**config.mk**
```make
export PLATFORM = ihp-sg13g2
export DESIGN_NAME = regfile_nxm_flat
export DESIGN_NICKNAME = d
export VERILOG_FILES = /design/src/rtl/regfile_pkg.sv /design/src/rtl/regfile_nxm_if.sv /design/src/rtl/reg_word.sv /design/src/rtl/regfile_nxm.sv /design/src/flat_wrapper.sv
export SDC_FILE = /design/constraint.sdc
export NUM_CORES = 2
export LEC_CHECK = 0
export BUFFER_PORTS_ARGS = -buffer_cell sg13g2_buf_1
export CORE_UTILIZATION = 63
export DETAILED_ROUTE_END_ITERATION = 8
export HOLD_SLACK_MARGIN = 0.05
export PLACE_DENSITY = 0.83
export SLEW_MARGIN = 20
export SYNTH_ARGS = -nofsm -noshare
export SYNTH_HDL_FRONTEND = slang
export SYNTH_SLANG_ARGS = --single-unit
```
**constraint.sdc**
```tcl
create_clock -name clk -period 18.95 [get_ports clk]
set_clock_uncertainty 0.1 [all_clocks]
set_input_delay 0 -clock clk [delete_from_list [all_inputs] [get_ports clk]]
set_output_delay 0 -clock clk [all_outputs]
set_load 0.005 [all_outputs]
```
**src/rtl/regfile_pkg.sv**
```systemverilog
// Shared constants and helpers for the byte-lane register file.
package regfile_pkg;

  localparam int REG_ZERO_IDX  = 0;
  localparam int DEFAULT_WIDTH = 32;

  function automatic int LANES(input int width);
    return width / 8;
  endfunction

  typedef logic [DEFAULT_WIDTH/8-1:0] mask_t;

endpackage

```
**src/rtl/regfile_nxm_if.sv**
```systemverilog
// Write/read bus of the register file; decode drives it as master.
interface regfile_nxm_if #(
  parameter int WIDTH  = 32,
  parameter int ADDR_W = 5
);

  localparam int LN = WIDTH / 8;

  logic              enable;
  logic              clear;
  logic              wr_en;
  logic [ADDR_W-1:0] wr_addr;
  logic [WIDTH-1:0]  wr_data;
  logic [LN-1:0]     wr_mask;
  logic [ADDR_W-1:0] rd_addr_a;
  logic [WIDTH-1:0]  rd_data_a;
  logic [ADDR_W-1:0] rd_addr_b;
  logic [WIDTH-1:0]  rd_data_b;
  logic              wr_ack;

  modport master (
    output enable, clear, wr_en, wr_addr, wr_data, wr_mask, rd_addr_a, rd_addr_b,
    input  rd_data_a, rd_data_b, wr_ack
  );

  modport slave (
    input  enable, clear, wr_en, wr_addr, wr_data, wr_mask, rd_addr_a, rd_addr_b,
    output rd_data_a, rd_data_b, wr_ack
  );

endinterface

```
**src/rtl/reg_word.sv**
```systemverilog
// One register word with per-byte-lane load, sync clear and async reset.
module reg_word
  import regfile_pkg::*;
#(
  parameter int WIDTH = 32
) (
  input  logic                    clk,
  input  logic                    rst,
  input  logic                    i_enable,
  input  logic                    i_clear,
  input  logic [LANES(WIDTH)-1:0] i_load,
  input  logic [WIDTH-1:0]        i_data,
  output logic [WIDTH-1:0]        o_q
);

  localparam int LN = LANES(WIDTH);

  logic [WIDTH-1:0] r_q;

  // Clear beats lane loads; a frozen enable holds everything.
  always_ff @(posedge clk or posedge rst) begin
    if (rst) begin
      r_q <= {WIDTH{1'b0}};
    end else if (i_enable) begin
      if (i_clear) begin
        r_q <= {WIDTH{1'b0}};
      end else begin
        for (int i = 0; i < LN; i++) begin
          if (i_load[i]) begin
            r_q[8*i +: 8] <= i_data[8*i +: 8];
          end
        end
      end
    end
  end

  assign o_q = r_q;

endmodule

```
**src/rtl/regfile_nxm.sv**
```systemverilog
// NUM_REGS x WIDTH register file: one masked write port, two combinational
// read ports with optional write-to-read bypass, and a registered write ack.
module regfile_nxm
  import regfile_pkg::*;
#(
  parameter  int WIDTH     = 32,
  parameter  int NUM_REGS  = 32,
  parameter  int ZERO_REG0 = 1,
  parameter  int BYPASS    = 1,
  localparam int ADDR_W    = $clog2(NUM_REGS)
) (
  input  logic         clk,
  input  logic         reset,
  regfile_nxm_if.slave bus
);

  localparam int LN = LANES(WIDTH);

  logic [WIDTH-1:0] w_store [NUM_REGS];
  logic             w_wr_live;
  logic             r_wr_ack;

  assign w_wr_live = bus.enable && !bus.clear && bus.wr_en;

  for (genvar g = 0; g < NUM_REGS; g++) begin : g_word
    if ((ZERO_REG0 != 0) && (g == REG_ZERO_IDX)) begin : g_zero
      assign w_store[g] = {WIDTH{1'b0}};
    end else begin : g_reg
      logic [LN-1:0] w_load;
      assign w_load = (bus.wr_en && (bus.wr_addr == ADDR_W'(g))) ? bus.wr_mask : {LN{1'b0}};
      reg_word #(.WIDTH(WIDTH)) u_word (
        .clk      (clk),
        .rst      (reset),
        .i_enable (bus.enable),
        .i_clear  (bus.clear),
        .i_load   (w_load),
        .i_data   (bus.wr_data),
        .o_q      (w_store[g])
      );
    end
  end

  // Bypass merges the live write lanes over the stored word; reset forces 0.
  function automatic logic [WIDTH-1:0] read_word(
    input logic              rst_in,
    input logic [ADDR_W-1:0] addr,
    input logic [WIDTH-1:0]  stored,
    input logic              live,
    input logic [ADDR_W-1:0] waddr,
    input logic [WIDTH-1:0]  wdata,
    input logic [LN-1:0]     wmask
  );
    logic [WIDTH-1:0] v;
    v = stored;
    if (rst_in) begin
      v = {WIDTH{1'b0}};
    end else if ((ZERO_REG0 != 0) && (addr == ADDR_W'(REG_ZERO_IDX))) begin
      v = {WIDTH{1'b0}};
    end else if ((BYPASS != 0) && live && (addr == waddr)) begin
      for (int i = 0; i < LN; i++) begin
        if (wmask[i]) begin
          v[8*i +: 8] = wdata[8*i +: 8];
        end else begin
          v[8*i +: 8] = stored[8*i +: 8];
        end
      end
    end else begin
      v = stored;
    end
    return v;
  endfunction

  assign bus.rd_data_a = read_word(reset, bus.rd_addr_a, w_store[bus.rd_addr_a],
                                   w_wr_live, bus.wr_addr, bus.wr_data, bus.wr_mask);
  assign bus.rd_data_b = read_word(reset, bus.rd_addr_b, w_store[bus.rd_addr_b],
                                   w_wr_live, bus.wr_addr, bus.wr_data, bus.wr_mask);

  // Ack every committed write, including empty-mask and word-0 no-ops.
  always_ff @(posedge clk or posedge reset) begin
    if (reset) begin
      r_wr_ack <= 1'b0;
    end else if (!bus.enable || bus.clear) begin
      r_wr_ack <= 1'b0;
    end else begin
      r_wr_ack <= bus.wr_en;
    end
  end

  assign bus.wr_ack = r_wr_ack;

endmodule

```
**src/flat_wrapper.sv**
```systemverilog
// flat-port wrapper written by rule: the top's interface ports become plain ports
module regfile_nxm_flat import regfile_pkg::*;
#(
  parameter  int WIDTH     = 32,
  parameter  int NUM_REGS  = 32,
  parameter  int ZERO_REG0 = 1,
  parameter  int BYPASS    = 1,
  localparam int ADDR_W    = $clog2(NUM_REGS)
)
  (clk, reset, bus_enable, bus_clear, bus_wr_en, bus_wr_addr, bus_wr_data, bus_wr_mask, bus_rd_addr_a, bus_rd_addr_b, bus_rd_data_a, bus_rd_data_b, bus_wr_ack);
  regfile_nxm_if #(.WIDTH(WIDTH), .ADDR_W(5)) bus_i ();
  input  logic clk;
  input  logic reset;
  input wire logic [$bits(bus_i.enable)-1:0] bus_enable;
  input wire logic [$bits(bus_i.clear)-1:0] bus_clear;
  input wire logic [$bits(bus_i.wr_en)-1:0] bus_wr_en;
  input wire logic [$bits(bus_i.wr_addr)-1:0] bus_wr_addr;
  input wire logic [$bits(bus_i.wr_data)-1:0] bus_wr_data;
  input wire logic [$bits(bus_i.wr_mask)-1:0] bus_wr_mask;
  input wire logic [$bits(bus_i.rd_addr_a)-1:0] bus_rd_addr_a;
  input wire logic [$bits(bus_i.rd_addr_b)-1:0] bus_rd_addr_b;
  output wire logic [$bits(bus_i.rd_data_a)-1:0] bus_rd_data_a;
  output wire logic [$bits(bus_i.rd_data_b)-1:0] bus_rd_data_b;
  output wire logic [$bits(bus_i.wr_ack)-1:0] bus_wr_ack;
  assign bus_i.enable = bus_enable;
  assign bus_i.clear = bus_clear;
  assign bus_i.wr_en = bus_wr_en;
  assign bus_i.wr_addr = bus_wr_addr;
  assign bus_i.wr_data = bus_wr_data;
  assign bus_i.wr_mask = bus_wr_mask;
  assign bus_i.rd_addr_a = bus_rd_addr_a;
  assign bus_i.rd_addr_b = bus_rd_addr_b;
  assign bus_rd_data_a = bus_i.rd_data_a;
  assign bus_rd_data_b = bus_i.rd_data_b;
  assign bus_wr_ack = bus_i.wr_ack;
  regfile_nxm #(.WIDTH(WIDTH), .NUM_REGS(NUM_REGS), .ZERO_REG0(ZERO_REG0), .BYPASS(BYPASS)) u_core (.clk(clk), .reset(reset), .bus(bus_i));
endmodule
```
* Yosys cells after proc, flatten, opt, wreduce, memory -nomap -nowiden
Cells that the tools add are included.
Cells by class: $lt $le $gt $ge 2, bitwise logic cells 2, reductions and logical operators 288, muxes and demuxes 207, equal/unequal tests 33
Operator list (count):
- $mux 32 | 41
- $mux 8 | 132
- $bmux 32 s5 | 2
- $reduce_and 2->1 | 124
- $reduce_bool 2->1 | 124
- $mux 4 | 31
- $eq 5x5->1 const B | 16
- $eq 5x4->1 const B | 8
- $logic_and 1x1->1 | 35
- $eq 5x3->1 const B | 4
- $ge 6x6->1 const B | 2
- $not 5->6 | 2
- $eq 5x2->1 const B | 2
- $eq 5x5->1 | 2
- $logic_not 5->1 | 2
- $eq 5x1->1 const B | 1
- $logic_not 1->1 | 2
- $logic_or 1x1->1 | 1
- $mux 1 | 1
Storage, ports and cells: input bits 56, logic and storage cells 657, output and inout port bits 65, flip-flop bits (word level) 993

* Depth between registers and ports, before layout
depth in word-level cells 8, gate-level depth with buffers 10, gate-level depth less buffers 6

* Cells and area by module
From an unflattened synthesis, not the netlist that was laid out.
Second synthesis, totals: cell total of the unflattened synthesis 6205, area total of the unflattened synthesis 111756.8 um2
Modules (own cells, without submodules):
- reg_word | cells an instance 134, area an instance 2532.9 um2, instances 31, sequential area each 1567.6 um2
- regfile_nxm | cells an instance 2051, area an instance 33236.8 um2, instances 1, sequential area each 49.0 um2

* Worst setup path after synthesis
No wires, ideal clock.
path kind in2out, from input reset, to output bus_rd_data_a[0], buffers on the path 1, cell stages on the path 4, data arrival time 16.027 ns, data required time 18.850 ns, slack 2.823 ns, path through buf_1 > inv_1 > nand4_1 > o21ai_1
Between the ends: word-level cells in the longest chain between the ends 1
Ends and longest elaborated chain:
- start, declared | RTL line flat_wrapper.sv:13 | input logic reset;
- $mux 32 | RTL line regfile_nxm.sv:55 | if (rst_in) begin
- end, declared | RTL line flat_wrapper.sv:22 | output wire logic [$bits(bus_i.rd_data_a)-1:0] bus_rd_data_a;
Every way passes these cells.

* Worst setup path after layout
from input bus_rd_addr_a[0], to output bus_rd_data_a[29]
Between the ends: word-level cells in the longest chain between the ends 8, elaborated cells on any way between the ends 11, classes of those cells eq/ne: 1; mux: 7; bitwise: 1; reduce/logical: 2
Ends and longest elaborated chain:
- start, declared | RTL line flat_wrapper.sv:20 | input wire logic [$bits(bus_i.rd_addr_a)-1:0] bus_rd_addr_a;
- $not 5->6 (implied by the code) | RTL line regfile_nxm.sv:73 | assign bus.rd_data_a = read_word(reset, bus.rd_addr_a, w_store[bus.rd_addr_a],
- $bmux 32 s5 | RTL line regfile_nxm.sv:73
- $mux 32 (implied by the code) (2 in series) | RTL line regfile_nxm.sv:73
- $mux 8 | RTL line regfile_nxm.sv:61 | if (wmask[i]) begin
- $mux 32 | RTL line regfile_nxm.sv:59 | end else if ((BYPASS != 0) && live && (addr == waddr)) begin
- $mux 32 * | RTL line regfile_nxm.sv:57 | end else if ((ZERO_REG0 != 0) && (addr == ADDR_W'(REG_ZERO_IDX))) begin
- $mux 32 * | RTL line regfile_nxm.sv:55
Mark *: on every way between the ends. The rest lies on a longest branch, timed or not. The select of a mux whose other input is x is not followed.

==> impl_metrics.csv <==
group,metric,value,unit
floorplanning,initial_utilization,0.6367,
synth,yosys_warnings,1,
synth,synth_cells,4372,
run_status,violations,"fanout limit",
critical_path,max_stage_delay,0.39,ns
synth,synth_compound_area_frac,0.05734,
critical_path,worst-path-buf-inv,10,
global_route,grtUsageTotal,0.1641,
detailed_routing,drc,0,
sta,tightest_slew,1.016,ns
layout,fill_cells,6388,
synth,syn_avg_cell_area,23.56,sq um
critical_path,crit_type,"in2out",
placement,dp.cells,4574,
synth,synthSimpleGateAreaFrac,0.05932,
layout,post-route-util,0.6878,
critical_path,slowest_stage,"buf_1",
sta,rsz0062_at_grt,"false",
global_route,antenna_found_initial,0,
synth,yosysMostFrequentCell,"mux2_1",
sta,slew_violations,0,
synth,ys.flop_type,"dfrbpq_1",
critical_path,crit_arrival,3.64,ns
global_route,grt_pass1_vias,40980,
detailed_routing,via_per_inst,8.755,
global_route,overflow,0,
cts,clockBufferDepth,4,
floorplanning,tap_cells,0,
layout,multi_input_area,0.04825,sq mm
run,maxCapViolations,0,
sta,setup_viol,0,
run_status,outcome,"complete, but fails checks",
sta,finalHoldViolations,0,
critical_path,cp_common_cell,"buf_1",
placement,dp_hpwl,186000,um
sta,min_period_over_period,0.1975,
sta,finalSetupTns,0,ns
power,switching_share,0.1886,
placement,place_congestion,0.5782,
cts,tritoncts,"done",
placement,io_buffers,120,
power,comb_power_share,0.120,
critical_path,end_kind,"output pin",
power,peakVddDrop,1.080,mV
cts,insertion_delay,0.40,ns
min_path,hp-class,"in2reg",
layout,drive_gt1_frac,0.04489,
critical_path,crit_path_cell_trace,"buf_1 -> buf_1 -> buf_1 -> buf_1 -> buf_1 -> buf_1 -> buf_1 -> buf_1 -> buf_1 -> mux4_1 -> nor2b_1 -> nor3_1 -> nand2b_1 -> a22oi_1 -> o21ai_1 -> buf_1",
power,p_sw,1.145,mW
synth,ys_ff_latch,993,
detailed_routing,drt_first_iter_violations,4280,
detailed_routing,drt_pass1_iterations,6,
synth,synth_cell_types,36,
power,pwr-share-seq,0.544,
layout,diodes,0,
floorplanning,die_x,439.3,um
synth,synth_top_area_cell,"dfrbpq_1",
floorplanning,core,0.1617,sq mm
critical_path,crit_fanout,8,
sta,fin_crit,3.743,ns
cts,h-tree-depth,5,
power,pwr-share-clk,0.336,
synth,synth_comb_area_leader,"multiplexers",
synth,synth_top_area_share,0.4724,
sta,max_freq,267.1,MHz
detailed_routing,vias,41930,
power,p_leak,4117,nW
synth,syn-cell-area,0.1030,sq mm
detailed_routing,routed_wl,254100,um
floorplanning,die_h,439.3,um
cts,clock-sinks,993,
critical_path,startpoint_type,"input pin",
detailed_routing,ant_nets,0,
synth,yosys-top-cells-count,"1126 x mux2_1, 993 x dfrbpq_1, 411 x mux4_1",
floorplanning,io_pins,121,
global_route,grt_max_degree,17,
synth,yosysSeqAreaShare,0.4724,
layout,nets,4842,
synth,synth_xor_area_frac,0.001409,
synth,synth_nets,4428,
cts,cts_made_buffers,174,
floorplanning,die_area,0.1930,sq mm
layout,stdcell_area,0.1112,sq mm
layout,area_growth,8.019,%
sta,slew_headroom,0.5947,
critical_path,cp_top_family,"buffers and inverters",
synth,synthMuxAreaShare,0.3504,
layout,fin_cells,4789,
cts,cts_root_buf,"buf_16",
power,p_per_area,54.59,mW/mm^2
layout,register_area,0.04865,sq mm
detailed_routing,wl_per_cell,53.06,um
critical_path,cp.required,18.85,ns
placement,place_area,0.1026,sq mm
sta,drv_fanout,1,
cts,ctsResizeCount,0,
global_route,grt_pass1_wl,359900,um
cts,clkTransAtPathRegs,0.03,ns
floorplanning,rows,106,
synth,ys_top_cells_by_area,"dfrbpq_1 47%, mux2_1 20%, mux4_1 15%",
power,p_int,4.924,mW
[power groups by stage]
stage / clock [mW] / sequential (mW) / combinational [mW]
2_1_floorplan: 0 / 3.45 / 0.548
3_3_place_gp: 0 / 3.31 / 0.686
3_5_place_dp: 0 / 3.31 / 0.699
4_1_cts: 2.02 / 3.30 / 0.713
5_1_grt: 2.09 / 3.32 / 0.763
6_report: 2.04 / 3.31 / 0.729
[layer usage]
metal	track usage	wire length, um	vias up
Metal1	-	-	18410
Metal2	0.3794	113000	20530
Metal3	0.2605	111900	2820
Metal4	0.02644	26850	175
Metal5	0.003054	2309	-
[placed cells by master (no fill, tap or decap), drive strengths merged, types with 94 or more instances in the layout]
| cell | instances |
|---|---|
| a21oi | 182 |
| a221oi | 94 |
| a22oi | 121 |
| buf | 943 |
| dfrbpq | 993 |
| mux2 | 1126 |
| mux4 | 411 |
| nand2b | 199 |
| nor2 | 114 |
| nor2b | 102 |
| o21ai | 164 |
[sequential cells by signal, summed over array words and instances, names as in the netlist]
name,count
u_core.g_word.g_reg.u_word.o_q,992
u_core.bus.wr_ack,1
[cell families (layout without fill, tap and decap cells)]
| group | count (synthesis) | count (layout) |
|---|---|---|
| muxes | 1537 | 1537 |
| and+or+nand+nor | 678 | 678 |
| buffers and inverters | 586 | 1003 |
| xor gates and xnor gates | 10 | 10 |
| DFF | 993 | 993 |
| AOI/OAI and AO/OA | 568 | 568 |
[layout make-up]
type	instances	share of cell area
Clock buffer	178	0.07258
Clock inverter	1	0.00004893
Inverter	23	0.001142
Multi-Input combinational cell	2793	0.4338
Sequential cell	993	0.4373
Timing Repair Buffer	801	0.05519
[worst paths after layout]
path	from	endpoint	slack, ns	depth (start not counted)
max in group asynchronous	reset	u_core.g_word[6].g_reg.u_word.o_q[11]$_DFFE_PP0P_	16.37	12
setup reg to reg	u_core.g_word[17].g_reg.u_word.o_q[5]$_DFFE_PP0P_	u_core.g_word[17].g_reg.u_word.o_q[5]$_DFFE_PP0P_	18.34	1
hold / removal	bus_enable	u_core.g_word[3].g_reg.u_word.o_q[25]$_DFFE_PP0P_	0.16	3
setup / recovery	bus_rd_addr_a[0]	bus_rd_data_a[29]	15.21	16
hold reg to reg	u_core.g_word[18].g_reg.u_word.o_q[4]$_DFFE_PP0P_	u_core.g_word[18].g_reg.u_word.o_q[4]$_DFFE_PP0P_	0.23	1
min in group asynchronous	reset	u_core.g_word[28].g_reg.u_word.o_q[1]$_DFFE_PP0P_	0.34	3
[repair_timing]
action	CTS	global route
setup buffers	0	0
setup endpoints to repair	0	0
hold endpoints to repair	476	0
hold buffers	36	0
[stage by stage]
step,total power [mW],setup WS (ns),hold slack [ns]
global placement,3.991,15.50,0.1331
finish,6.073,15.21,0.1586
global route,6.177,15.15,0.09007
detailed placement,4.013,15.44,0.1360
CTS,6.030,15.39,0.05056
floorplan,4.001,1.905,-0.01887
No activity file was read; power rests on OpenSTA's default activity.
